[src/rtl/cp0_irq_timer.sv]
// MIPS coprocessor 0 for the multi-cycle core: Status/Cause/EPC, Count/Compare
// timer and level-sensitive external interrupts with exception redirect.
module cp0_irq_timer #(
    parameter int unsigned NUM_IRQ    = 6,
    parameter logic [31:0] EXC_VECTOR = 32'h4,
    parameter int unsigned COUNT_DIV  = 2,
    parameter logic [31:0] STATUS_RST = 32'h1
) (
    input  logic               clk,
    input  logic               rst,
    input  logic               mfc0,
    input  logic               mtc0,
    input  logic [4:0]         rd,
    input  logic [31:0]        wdata,
    input  logic [31:0]        pc,
    input  logic               exception,
    input  logic [4:0]         cause,
    input  logic               eret,
    input  logic [NUM_IRQ-1:0] irq,
    output logic [31:0]        rdata,
    output logic [31:0]        status,
    output logic [31:0]        epc,
    output logic               timer_int,
    output logic               exc_take,
    output logic [31:0]        exc_addr
);

    localparam int unsigned PW = (COUNT_DIV > 1) ? $clog2(COUNT_DIV) : 1;
    localparam logic [4:0] REG_COUNT   = 5'd9;
    localparam logic [4:0] REG_COMPARE = 5'd11;
    localparam logic [4:0] REG_STATUS  = 5'd12;
    localparam logic [4:0] REG_CAUSE   = 5'd13;
    localparam logic [4:0] REG_EPC     = 5'd14;

    logic [31:0]   count_q, count_d;
    logic [31:0]   compare_q, compare_d;
    logic [31:0]   status_q, status_d;
    logic [31:0]   epc_q, epc_d;
    logic [4:0]    exc_code_q, exc_code_d;
    logic [6:0]    ip_ext_q, ip_ext_d;
    logic          ip_timer_q, ip_timer_d;
    logic [PW-1:0] presc_q, presc_d;
    logic          take_q, take_d;
    logic [31:0]   addr_q, addr_d;

    logic [7:0]    ip;
    logic          int_req;
    logic          do_mtc0;
    logic          wr_count;
    logic          wr_compare;
    logic          tick;
    logic [31:0]   count_inc;

    // rdata is combinational and always valid, so the read strobe carries no work
    logic unused;
    assign unused = mfc0;

    assign ip         = {ip_timer_q, ip_ext_q};
    assign int_req    = status_q[0] & ~status_q[1] & (|(ip & status_q[15:8]));
    assign do_mtc0    = mtc0 & ~exception & ~int_req & ~eret;
    assign wr_count   = do_mtc0 && (rd == REG_COUNT);
    assign wr_compare = do_mtc0 && (rd == REG_COMPARE);
    assign tick       = (presc_q == PW'(COUNT_DIV - 1));
    assign count_inc  = 32'(count_q + 32'd1);

    // Exception / interrupt / eret / mtc0 arbitration, one action per cycle
    always_comb begin
        status_d   = status_q;
        epc_d      = epc_q;
        exc_code_d = exc_code_q;
        take_d     = 1'b0;
        addr_d     = addr_q;
        if (exception) begin
            take_d = 1'b1;
            if (!status_q[1]) begin
                status_d[1] = 1'b1;
                exc_code_d  = cause;
                epc_d       = pc;
                addr_d      = EXC_VECTOR;
            end else begin
                addr_d = pc;
            end
        end else if (int_req) begin
            take_d      = 1'b1;
            status_d[1] = 1'b1;
            exc_code_d  = 5'd0;
            epc_d       = pc;
            addr_d      = EXC_VECTOR;
        end else if (eret) begin
            take_d      = 1'b1;
            status_d[1] = 1'b0;
            addr_d      = epc_q;
        end else if (mtc0) begin
            case (rd)
                REG_STATUS: status_d = wdata;
                REG_EPC:    epc_d    = wdata;
                default:    ;
            endcase
        end
    end

    // Count/Compare timer; a software write wins over the same-cycle tick
    always_comb begin
        count_d    = count_q;
        compare_d  = compare_q;
        presc_d    = presc_q;
        ip_timer_d = ip_timer_q;
        ip_ext_d   = 7'(irq);
        if (wr_count) begin
            count_d = wdata;
            presc_d = '0;
        end else if (tick) begin
            presc_d = '0;
            count_d = count_inc;
            if (count_inc == compare_q) begin
                ip_timer_d = 1'b1;
            end
        end else begin
            presc_d = PW'(presc_q + 1'b1);
        end
        if (wr_compare) begin
            compare_d  = wdata;
            ip_timer_d = 1'b0;
        end
    end

    always_ff @(posedge clk or posedge rst) begin
        if (rst) begin
            count_q    <= '0;
            compare_q  <= '0;
            status_q   <= STATUS_RST;
            epc_q      <= '0;
            exc_code_q <= '0;
            ip_ext_q   <= '0;
            ip_timer_q <= 1'b0;
            presc_q    <= '0;
            take_q     <= 1'b0;
            addr_q     <= '0;
        end else begin
            count_q    <= count_d;
            compare_q  <= compare_d;
            status_q   <= status_d;
            epc_q      <= epc_d;
            exc_code_q <= exc_code_d;
            ip_ext_q   <= ip_ext_d;
            ip_timer_q <= ip_timer_d;
            presc_q    <= presc_d;
            take_q     <= take_d;
            addr_q     <= addr_d;
        end
    end

    always_comb begin
        case (rd)
            REG_COUNT:   rdata = count_q;
            REG_COMPARE: rdata = compare_q;
            REG_STATUS:  rdata = status_q;
            REG_CAUSE:   rdata = {16'h0, ip, 1'b0, exc_code_q, 2'b00};
            REG_EPC:     rdata = epc_q;
            default:     rdata = 32'h0;
        endcase
    end

    assign status    = status_q;
    assign epc       = epc_q;
    assign timer_int = ip_timer_q;
    assign exc_take  = take_q;
    assign exc_addr  = addr_q;

endmodule

[config.mk]
export PLATFORM = ihp-sg13g2
export DESIGN_NAME = cp0_irq_timer
export DESIGN_NICKNAME = d
export VERILOG_FILES = /design/src/rtl/cp0_irq_timer.sv
export SDC_FILE = /design/constraint.sdc
export NUM_CORES = 1
export LEC_CHECK = 0
export CORE_ASPECT_RATIO = 0.6
export CORE_MARGIN = 20
export CORE_UTILIZATION = 50
export CTS_CLUSTER_DIAMETER = 80
export DETAILED_ROUTE_END_ITERATION = 8
export DONT_BUFFER_PORTS = 1
export PLACE_DENSITY = 0.68
export SKIP_LAST_GASP = 1
export SLEW_MARGIN = 20
export SYNTH_ARGS = -nofsm -noshare
export SYNTH_HDL_FRONTEND = slang
export SYNTH_SLANG_ARGS = --single-unit
[constraint.sdc]
create_clock -name clk -period 3.4 [get_ports clk]
set_clock_uncertainty 0.1 [all_clocks]
set_input_delay 0 -clock clk [delete_from_list [all_inputs] [get_ports clk]]
set_output_delay 0 -clock clk [all_outputs]
set_load 0.01 [all_outputs]
==> results of run 1 <==
-- worst reg2reg max path, stage delays in order (launching register included) --
cell	delay, ps
dfrbpq_1	220
a22oi_1	200
nand4_1	240
a21oi_1	210
nand3_1	230
nor2_1	440
buf_1	280
buf_2	210
mux2_1	190
-- power groups by stage --
stage	registers (mW)	logic (mW)	clock network [mW]
4_1_cts	3.74	0.963	2.11
6_report	3.74	1.00	2.12
2_1_floorplan	3.58	0.811	0
3_3_place_gp	3.75	0.813	0
5_1_grt	3.79	1.09	2.20
3_5_place_dp	3.76	0.835	0
-- stage by stage --
step	instances	setup slack [ps]	utilization, %	hold WS (ps)	instance area, sq um
final	1269	964	60.1	26.0	21100
after global placement	1099	1010	50.6	-67.4	17800
after CTS	1268	943	60.1	1.57	21100
after floorplan	1084	135	-	-67.8	18000
after global routing	1269	721	60.1	2.85	21100
after detailed placement	1099	998	50.6	-67.4	17800
-- worst max-delay path by stage --
stage | startpoint | end
detailed placement | status[12] | compare_q[6]
global route | status[12] | compare_q[9]
finish | status[13] | compare_q[9]
floorplan | rst | compare_q[0]
CTS | status[12] | compare_q[9]
global placement | status[13] | compare_q[9]
-- registers in the layout, summed over array words and instances, names as in the netlist --
register	flops
timer_int	1
exc_code_q	5
status	32
presc_q	1
compare_q	32
ip_ext_q	6
exc_addr	32
epc	32
exc_take	1
count_q	32
-- layer usage --
layer | up-vias | GRT usage (%)
Metal2 | 4402 | 25.6
Metal5 | - | 0
Metal3 | 265 | 21.2
Metal4 | 4 | 0.0924
Metal1 | 4300 | -
-- layout by cell type, fill, tap and decap left out, types with 33 or more instances in the layout --
cell / netlist / final
a21oi_1: 139 / 139
a22oi_1: 75 / 75
buf_1: 71 / 115
buf_8: 17 / 33
dfrbpq_1: 174 / 174
dlygate4sd3_1: 0 / 107
inv_1: 58 / 72
mux2_1: 80 / 80
nand2_1: 60 / 60
nor2_1: 86 / 86
nor2b_1: 34 / 34
o21ai_1: 56 / 56
xnor2_1: 34 / 34
-- layout make-up --
cell class / instances / area, sq um / share of cell area, %
Clock buffer: 49 / 1500 / 7.13
Clock inverter: 14 / 76.2 / 0.361
Inverter: 58 / 316 / 1.50
Multi-Input combinational cell: 745 / 8030 / 38.1
Sequential cell: 174 / 8520 / 40.4
Timing Repair Buffer: 229 / 2650 / 12.5
-- logic make-up after synthesis --
group                     share of synthesized area [%]
buffers and inverters                              7.99
xor gates and xnor gates                           4.52
and+or+nand+nor                                    15.2
DFF                                                47.4
AOI/OAI and AO/OA                                  16.7
muxes                                              8.18
==> key figures, run 1 <==
Outcome
  – Status: finished, violations left
  – Failing checks: max-fanout violations

Min path
  – Worst min-delay path class: in2reg
  – Worst hold path depth: 3
  – Hold_sp: pc[26]
  – Hold Crit Endpoint: exc_addr[26]

Synth
  – Yosys top cell by area: dfrbpq_1
  – Register area share after synthesis: 47.4%
  – Commonest cells post-synth: dfrbpq_1 (174), a21oi_1 (139), nor2_1 (86)
  – Syn Std Cell Area: 0.0180 sq mm
  – Top post-synthesis cells by area: dfrbpq_1 (47%), mux2_1 (8.1%), a21oi_1 (7.0%)
  – Number of distinct library cells after synthesis: 32
  – Post-synth top area share: 47.4%
  – Most instantiated library cell after synthesis: dfrbpq_1
  – Synth Net Count: 1170
  – Mean post-synth cell area: 16.6 sq um
  – Cell count after synthesis: 1084
  – Post-synth top flop: dfrbpq_1
  – Synth warn: 1
  – Synthesized flop and latch total: 174

Setup path
  – CP max stage delay: 440 ps
  – Critical Path Start Type: flip-flop
  – Critical path capture point type: flip-flop
  – Data arrival time of the worst path: 2580 ps
  – Critical R2R Launch: status[13]
  – Crit path buf inv count: 2
  – Critical path peak fanout: 8
  – CP Class: reg2reg
  – Worst Path Required: 3550 ps
  – Worst R2R Setup Slack: 960 ps
  – Stages on the worst setup path: 8
  – Reg2reg end: compare_q[9]
  – Top cell family by delay on the critical path: simple AND/OR/NAND/NOR gates
  – Worst r2r path cells: 8
  – CP max stage cell: nor2_1
  – Critical-path cell list: a22oi_1 > nand4_1 > a21oi_1 > nand3_1 > nor2_1 > buf_1 > buf_2 > mux2_1

Floorplan
  – Die Span X: 285 um
  – Core box area: 0.0351 sq mm
  – Die Y: 187 um
  – # IOs: 216
  – Site Rows: 38
  – Taps Inserted: 0
  – Starting density of the core: 51.3%
  – Total die area: 0.0533 sq mm

STA
  – Final Max Tran Viols: 0
  – Fin crit share: 71.6%
  – Sum Neg Setup Slack: 0 ps
  – Final setup vio count: 0
  – Final hold violation count: 0
  – Measured slew at the worst slew-check pin: 771 ps
  – RSZ-0062 raised after global routing: no
  – Max-fanout violation count: 1
  – Minimum clock period: 2440 ps
  – Worst relative slew slack: 69.3%
  – Fmax: 0.411 GHz

Placed design
  – Port bufs: 0
  – RD Place Congestion: 0.562
  – Dpl hpwl: 35600 um

Clock network
  – Clk buf depth: 3
  – Setup repair bufs after CTS: 0
  – CTS tree: done
  – Total CTS buffers: 49
  – Cells resized by post-CTS repair: 0
  – Clock Sinks: 174
  – Number of H-tree levels: 5
  – Root buf cell: buf_8
  – Hold_buf cts: 106
  – Clock transition at path regs: 30 ps
  – Clock Latency Late Sink: 380 ps

Finish
  – Layout area overhead: 17.3%
  – Nets: 1343
  – Share of cells above drive strength 1: 5.12%
  – # fillers: 1740
  – Diode count: 0

Power
  – Leakage: 1040 nW
  – Clock power share: 30.9%
  – Pwr dens: 325 mW/mm^2
  – P_int: 5.18 mW
  – Peak VDD IR: 5.14 mV
  – Seq pwr share: 54.5%
  – Switch Pwr: 1.67 mW
  – Final Power: 6.86 mW
  – Sw frac: 24.4%
  – Combinational Power Share: 14.6%

Routing
  – Vias: 8971
  – Remaining DRCs: 0
  – Top sig layer: Metal5
  – Via/cell ratio: 7.07
  – DR iter-0 viols: 550
  – Routed length on Metal2: 22100 um
  – WL/cell: 37.9 um
  – DRT Pass-1 Iters: 4
  – Overall routed net length: 48100 um
  – Final ANT Viol Nets: 0
  – Metal3 Routed Length: 24300 um
  – Metal4 Wirelength: 1630 um

GRT
  – Vias in the first global route: 9076
  – First-pass GRT wire length: 69600 um
  – Largest net degree at the start of global routing: 60
  – GR Overflow Total: 0
  – Initial antenna violation count: 0
  – GRT Total Usage: 11.6%

Flow run
  – Max-Cap Viols: 0
No activity file was read; power rests on OpenSTA's default activity.
==> run 2, diff against run 1 <==
- ABC_AREA: default -> 1
- clock period: 3.4 -> 2.2 ns (I/O delays scaled with it)
==> key figures, run 2 <==
Outcome
  – Status: finished, violations left
  – Failing checks: max-fanout violations, negative setup slack

Floorplan
  – Total die area: 0.0504 sq mm (-5.4%)
  – Die Y: 182 um (-2.6%)
  – Starting density of the core: 52.3% (+1.1 points)
  – Taps Inserted: 0 (unchanged)
  – Die Span X: 277 um (-2.8%)
  – Site Rows: 36 (-5.3%)
  – Core box area: 0.0321 sq mm (-8.4%)
  – # IOs: 216 (unchanged)

Power
  – Pwr dens: 497 mW/mm^2 (+53%)
  – Peak VDD IR: 13.3 mV (+160%)
  – Leakage: 833 nW (-20%)

Routing
  – Vias: 9755 (+8.7%)
  – DRT Pass-1 Iters: 5 (+1)
  – Via/cell ratio: 6.60 (-6.6%)
  – DR iter-0 viols: 829 (+51%)
  – Remaining DRCs: 0 (unchanged)
  – WL/cell: 34.6 um (-8.8%)
  – Top sig layer: Metal5
  – Metal3 Routed Length: 25400 um (+4.5%)
  – Overall routed net length: 51100 um (+6.2%)
  – Final ANT Viol Nets: 0 (unchanged)
  – Metal4 Wirelength: 2920 um (+79%)
  – Routed length on Metal2: 22600 um (+2.2%)

STA
  – Final setup vio count: 7 (+7)
  – Final hold violation count: 0 (unchanged)
  – Measured slew at the worst slew-check pin: 588 ps (-183 ps)
  – Sum Neg Setup Slack: -1030 ps (-1030 ps)
  – Minimum hold slack: 17.8 ps (-8.27 ps)
  – Final Max Tran Viols: 0 (unchanged)
  – Fin crit share: 117% (+45 points)
  – Worst relative slew slack: 76.5% (+7.3 points)
  – Minimum clock period: 2570 ps (+129 ps)
  – Fmax: 0.390 GHz (-5.0%)
  – RSZ-0062 raised after global routing: yes
  – Max-fanout violation count: 1 (unchanged)
  – Worst Slack Setup Final: -365 ps (-1330 ps)

Synth
  – Synth Net Count: 1236 (+5.6%)
  – Cell count after synthesis: 1150 (+6.1%)
  – Synthesized flop and latch total: 174 (unchanged)
  – Number of distinct library cells after synthesis: 25 (-22%)
  – Yosys top cell by area: dfrbpq_1
  – Post-synth top area share: 50.7% (+3.3 points)
  – Syn Std Cell Area: 0.0168 sq mm (-6.5%)
  – Mean post-synth cell area: 14.6 sq um (-12%)
  – Synth warn: 1 (unchanged)
  – Post-synth top flop: dfrbpq_1
  – Register area share after synthesis: 50.7% (+3.3 points)
  – Top post-synthesis cells by area: dfrbpq_1 (51%), nand2_1 (10%), a22oi_1 (7.4%)
  – Most instantiated library cell after synthesis: nand2_1
  – Commonest cells post-synth: nand2_1 (237), dfrbpq_1 (174), a22oi_1 (115)

Setup path
  – CP max stage cell: dfrbpq_2
  – Critical-path cell list: nand3_1 > nor3_2 > nand4_1 > nor3_2 > nand4_1 > nor3_2 > nand4_1 > nor3_2 > nand4_1 > buf_4 > nor2_2 > nand2_1 > nand2_1 > nand2_2 > xnor2_1 > nand3_1 > nor2_2 > nand2_2 > a21oi_2
  – Critical path capture point type: flip-flop
  – Crit path launch: count_q[1]
  – Worst R2R Setup Slack: -370 ps (-1330 ps)
  – Critical path peak fanout: 4 (-4)
  – CP Class: reg2reg
  – Critical Path Start Type: flip-flop
  – Worst Path Required: 2350 ps (-1200 ps)
  – Stages on the worst setup path: 19 (+11)
  – Reg2reg end: timer_int
  – Critical R2R Launch: count_q[1]
  – End of the critical path: timer_int
  – Worst r2r path cells: 19 (+11)
  – Top cell family by delay on the critical path: simple AND/OR/NAND/NOR gates
  – Data arrival time of the worst path: 2720 ps (+140 ps)
  – CP max stage delay: 200 ps (-240 ps)
  – Crit path buf inv count: 1 (-1)

Placed design
  – Port bufs: 0 (unchanged)
  – Dpl hpwl: 39000 um (+9.4%)
  – RD Place Congestion: 0.541 (-3.6%)

Clock network
  – Clock Latency Late Sink: 370 ps (about the same)
  – Root buf cell: buf_8
  – Clk buf depth: 3 (unchanged)
  – Clock transition at path regs: 30 ps (about the same)
  – Clock Sinks: 174 (unchanged)
  – CTS tree: done
  – Number of H-tree levels: 5 (unchanged)
  – Total CTS buffers: 49 (unchanged)

GRT
  – GRT Total Usage: 12.8% (+1.2 points)
  – First-pass GRT wire length: 72800 um (+4.7%)
  – Largest net degree at the start of global routing: 17 (-72%)
  – Initial antenna violation count: 0 (unchanged)
  – Vias in the first global route: 9609 (+5.9%)
  – GR Overflow Total: 0 (unchanged)

Finish
  – Most common cell after layout, fill and taps aside: nand2_1
  – Layout area overhead: 27.4%
  – Diode count: 0 (unchanged)
  – # fillers: 1522 (-13%)
  – Highest-count cells in the layout ignoring fill and taps: nand2_1 (222), buf_1 (200), dfrbpq_1 (171)
  – Multi-input gate area: 0.00708 sq mm (-12%)
  – FF/Latch Area: 0.00853 sq mm (about the same)
  – Nets: 1551 (+15%)
  – Share of cells above drive strength 1: 8.67% (+3.5 points)

Min path
  – Worst min-delay path class: in2reg

Flow run
  – Max-Cap Viols: 0 (unchanged)
## run 2: changes by cell type after synthesis, sizes merged, moves of 40 or more
cell / previous run / this run
nand2: 60 / 239
mux2: 81 / 0
o21ai: 56 / 114
a21oi: 139 / 86
inv: 58 / 100
a22oi: 75 / 115
## run 2: per-stage QoR
step	instances	util [%]	cell area, sq um	setup WS [ps]	power (mW)
3_5_place_dp	1296	55.7	17900	-206	7.14
4_1_cts	1470	66.3	21300	-286	10.5
2_1_floorplan	1150	-	16800	-301	6.53
3_3_place_gp	1295	55.7	17900	-144	7.11
6_report	1477	66.7	21400	-365	10.7
5_1_grt	1477	66.7	21400	-590	11.0
## run 2: kinds of logic after synthesis
group / after synthesis / synth area share [%]
and+or+nand+nor: 462 / 21.9
AOI/OAI and AO/OA: 315 / 18.2
buffers and inverters: 181 / 7.62
DFF: 174 / 50.7
xor gates and xnor gates: 18 / 1.55
## run 2: worst register-to-register path, stage delays in order (launching register included)
cell and delay (ps):
dfrbpq_2 200, nand3_1 140, nor3_2 150, nand4_1 150
nor3_2 110, nand4_1 170, nor3_2 120, nand4_1 180
nor3_2 140, nand4_1 130, buf_4 120, nor2_2 100
nand2_1 80, nand2_1 70, nand2_2 80, xnor2_1 90
nand3_1 130, nor2_2 80, nand2_2 60, a21oi_2 50
## run 2: repair_timing
action                                  4_1_cts  5_1_grt
gates resized for setup                       8       27
pin swaps                                     5       13
setup buffers                                 4        9
hold buffers                                107        0
endpoints found under the hold margin       189        0
endpoints found under the setup margin        6       15
## run 2: how the worst min path moves through the flow
stage           start       endpoint  depth (start not counted)
2_1_floorplan  irq[0]    ip_ext_q[0]                          0
3_3_place_gp   irq[5]    ip_ext_q[5]                          0
3_5_place_dp   irq[5]    ip_ext_q[5]                          0
4_1_cts         rd[0]  compare_q[31]                          4
5_1_grt         rd[0]  compare_q[31]                          4
6_report        rd[0]  compare_q[31]                          4
## run 2: final cells by class
type	count	area share, %
inverters	100	2.57
clock inverters	14	0.356
multi-input cells	795	33.0
clock buffers	49	7.02
repair buffers	345	17.2
flip-flops and latches	174	39.8
## run 2: routing by layer
metal   track usage [%]  vias to the layer above
Metal3             23.6                      446
Metal4            0.556                       14
Metal1                -                     4664
Metal2             27.5                     4631
Metal5           0.0408                        -
## run 2: report_power, final
group | switching, mW | internal [mW]
clock | 1.07 | 2.18
combinational | 0.999 | 0.776
sequential | 0.582 | 5.06
==> run 3, diff against run 2 <==
- ABC_AREA: 1 -> 0
- ABC_CLOCK_PERIOD_IN_PS: default -> 2200
==> key figures, run 3 (same netlist as run 1, synthesis figures left out) <==
Outcome
  – Status: finished, violations left
  – Failing checks: max-fanout violations

Finish
  – Share of cells above drive strength 1: 5.70% (-3.0 points)
  – Layout area overhead: 18.7%
  – Most common cell after layout, fill and taps aside: dfrbpq_1
  – Diode count: 0 (unchanged)
  – Post-Layout Inst Area: 0.0214 sq mm (-0.31%)
  – Highest-count cells in the layout ignoring fill and taps: dfrbpq_1 (174), a21oi_1 (138), buf_1 (138)
  – Finished Layout Cells: 1298 (-12%)
  – Nets: 1372 (-12%)

GRT
  – GR Overflow Total: 0 (unchanged)
  – First-pass GRT wire length: 70400 um (-3.3%)
  – Largest net degree at the start of global routing: 60 (+43)
  – Initial antenna violation count: 0 (unchanged)
  – GRT Total Usage: 11.8% (-1.1 points)
  – Vias in the first global route: 9189 (-4.4%)

Setup path
  – CP max stage delay: 300 ps (+100 ps)
  – Critical path capture point type: flip-flop
  – Critical path peak fanout: 7 (+3)
  – CP dominant cell by count: and4_2
  – Reg2reg end: timer_int
  – CP Class: reg2reg
  – Worst r2r path cells: 7 (-12)
  – CP max stage cell: nor4_1
  – Critical Path Start Type: flip-flop
  – Worst Path Required: 2350 ps (about the same)
  – Data arrival time of the worst path: 2210 ps (-510 ps)
  – Critical R2R Launch: count_q[6]
  – Worst R2R Setup Slack: 150 ps (+510 ps)
  – Critical-path cell list: and4_1 > and4_2 > nand4_1 > and4_2 > nor4_1 > or4_1 > o21ai_1
  – Crit path buf inv count: 0 (-1)
  – Top cell family by delay on the critical path: simple AND/OR/NAND/NOR gates

STA
  – Fin crit share: 93.4% (-23 points)
  – Sum Neg Setup Slack: 0 ps (+1030 ps)
  – Minimum clock period: 2050 ps (-512 ps)
  – Fmax: 0.487 GHz (+25%)
  – RSZ-0062 raised after global routing: no
  – Worst Slack Setup Final: 146 ps (+512 ps)
  – Worst relative slew slack: 76.6% (about the same)
  – Final setup vio count: 0 (-7)
  – Max-fanout violation count: 1 (unchanged)
  – Final Max Tran Viols: 0 (unchanged)
  – Measured slew at the worst slew-check pin: 587 ps (-0.784 ps)
  – Final hold violation count: 0 (unchanged)

Floorplan
  – Core box area: 0.0351 sq mm (+9.2%)
  – Taps Inserted: 0 (unchanged)
  – Die Y: 187 um (+2.7%)
  – Site Rows: 38 (+5.6%)
  – Total die area: 0.0533 sq mm (+5.7%)
  – # IOs: 216 (unchanged)
  – Die Span X: 285 um (+2.9%)
  – Starting density of the core: 51.3% (-1.1 points)

Min path
  – Worst hold path depth: 4 (unchanged)
  – Hold Crit Endpoint: count_q[31]
  – Worst min-delay path class: in2reg
  – Hold_sp: rd[1]

Power
  – Pwr dens: 497 mW/mm^2 (-0.16%)
  – Peak VDD IR: 5.27 mV (-60%)
  – Leakage: 1020 nW (+23%)

Routing
  – WL/cell: 37.1 um (+7.2%)
  – Via/cell ratio: 6.87 (+4.1%)
  – Final ANT Viol Nets: 0 (unchanged)
  – Vias: 8920 (-8.6%)
  – Remaining DRCs: 0 (unchanged)
  – DRT Pass-1 Iters: 5 (unchanged)
  – Overall routed net length: 48100 um (-5.8%)
  – DR iter-0 viols: 498 (-40%)

Placed design
  – Area after DPL: 0.0180 sq mm (+0.76%)
  – Dpl hpwl: 36700 um (-5.8%)
  – RD Place Congestion: 0.554 (+2.4%)
  – Port bufs: 0 (unchanged)
  – Pre-CTS setup slack: 225 ps (+431 ps)
  – Placed cells: 1129 (-13%)

Clock network
  – Clock Sinks: 174 (unchanged)
  – Clk buf depth: 3 (unchanged)
  – Clock Latency Late Sink: 380 ps (about the same)
  – Number of H-tree levels: 5 (unchanged)
  – CTS tree: done
  – Total CTS buffers: 49 (unchanged)
  – Clock transition at path regs: 30 ps (about the same)
  – Setup repair bufs after CTS: 0 (-4)
  – Root buf cell: buf_8

Flow run
  – Max-Cap Viols: 0 (unchanged)
[run 3: worst reg2reg max path, delay by kind of cell, from the launching register on]
kind	cells	stage delay (ps)
AOI/OAI and AO/OA	1	60
DFF	1	270
and+or+nand+nor	6	1500
[run 3: final cells by class]
type	count	area [sq um]
Timing Repair Buffer	258	2900
Sequential cell	174	8520
Inverter	58	318
Fill cell	1726	13700
Multi-Input combinational cell	745	8040
Clock inverter	14	76.2
Clock buffer	49	1500
[run 3: worst max path at each step]
| stage | slack (ps) | end | cells past startpoint | startpoint |
|---|---|---|---|---|
| global route | 7 | compare_q[26] | 9 | status[13] |
| CTS | 70 | status[31] | 7 | status[13] |
| detailed placement | 220 | compare_q[2] | 8 | status[13] |
| global placement | 260 | epc[16] | 8 | status[12] |
| floorplan | 390 | compare_q[0] | 1 | rst |
| finish | 150 | timer_int | 7 | count_q[6] |
[run 3: timing repair]
item | 4_1_cts | 5_1_grt
endpoints found under the hold margin | 184 | 0
hold buffers | 106 | 0
endpoints found under the setup margin | 0 | 8
resized for setup | 0 | 1
[run 3: stage by stage]
stage	util (%)	hold slack (ps)	total power, mW
final	60.9	6.56	10.6
after global routing	60.9	11.2	11.0
after CTS	60.9	0.694	10.6
after detailed placement	51.4	-67.5	7.15
after global placement	51.4	-67.5	7.10
after floorplan	-	-67.8	6.76
[run 3: where the power goes]
group          internal (mW)  total, mW  switching (mW)
sequential              5.13       5.74           0.617
clock                   2.18       3.26            1.09
combinational          0.729       1.60           0.871
[run 3: metal layers]
| metal | wire, um | vias to the layer above | part of all wire [%] | track usage (%) |
|---|---|---|---|---|
| Metal2 | 22400 | 4287 | 47 | 26.2 |
| Metal3 | 24100 | 262 | 50 | 21.1 |
| Metal4 | 1550 | 8 | 3.2 | 0.202 |
| Metal5 | 76 | - | 0.16 | 0.0517 |
| Metal1 | - | 4363 | - | - |
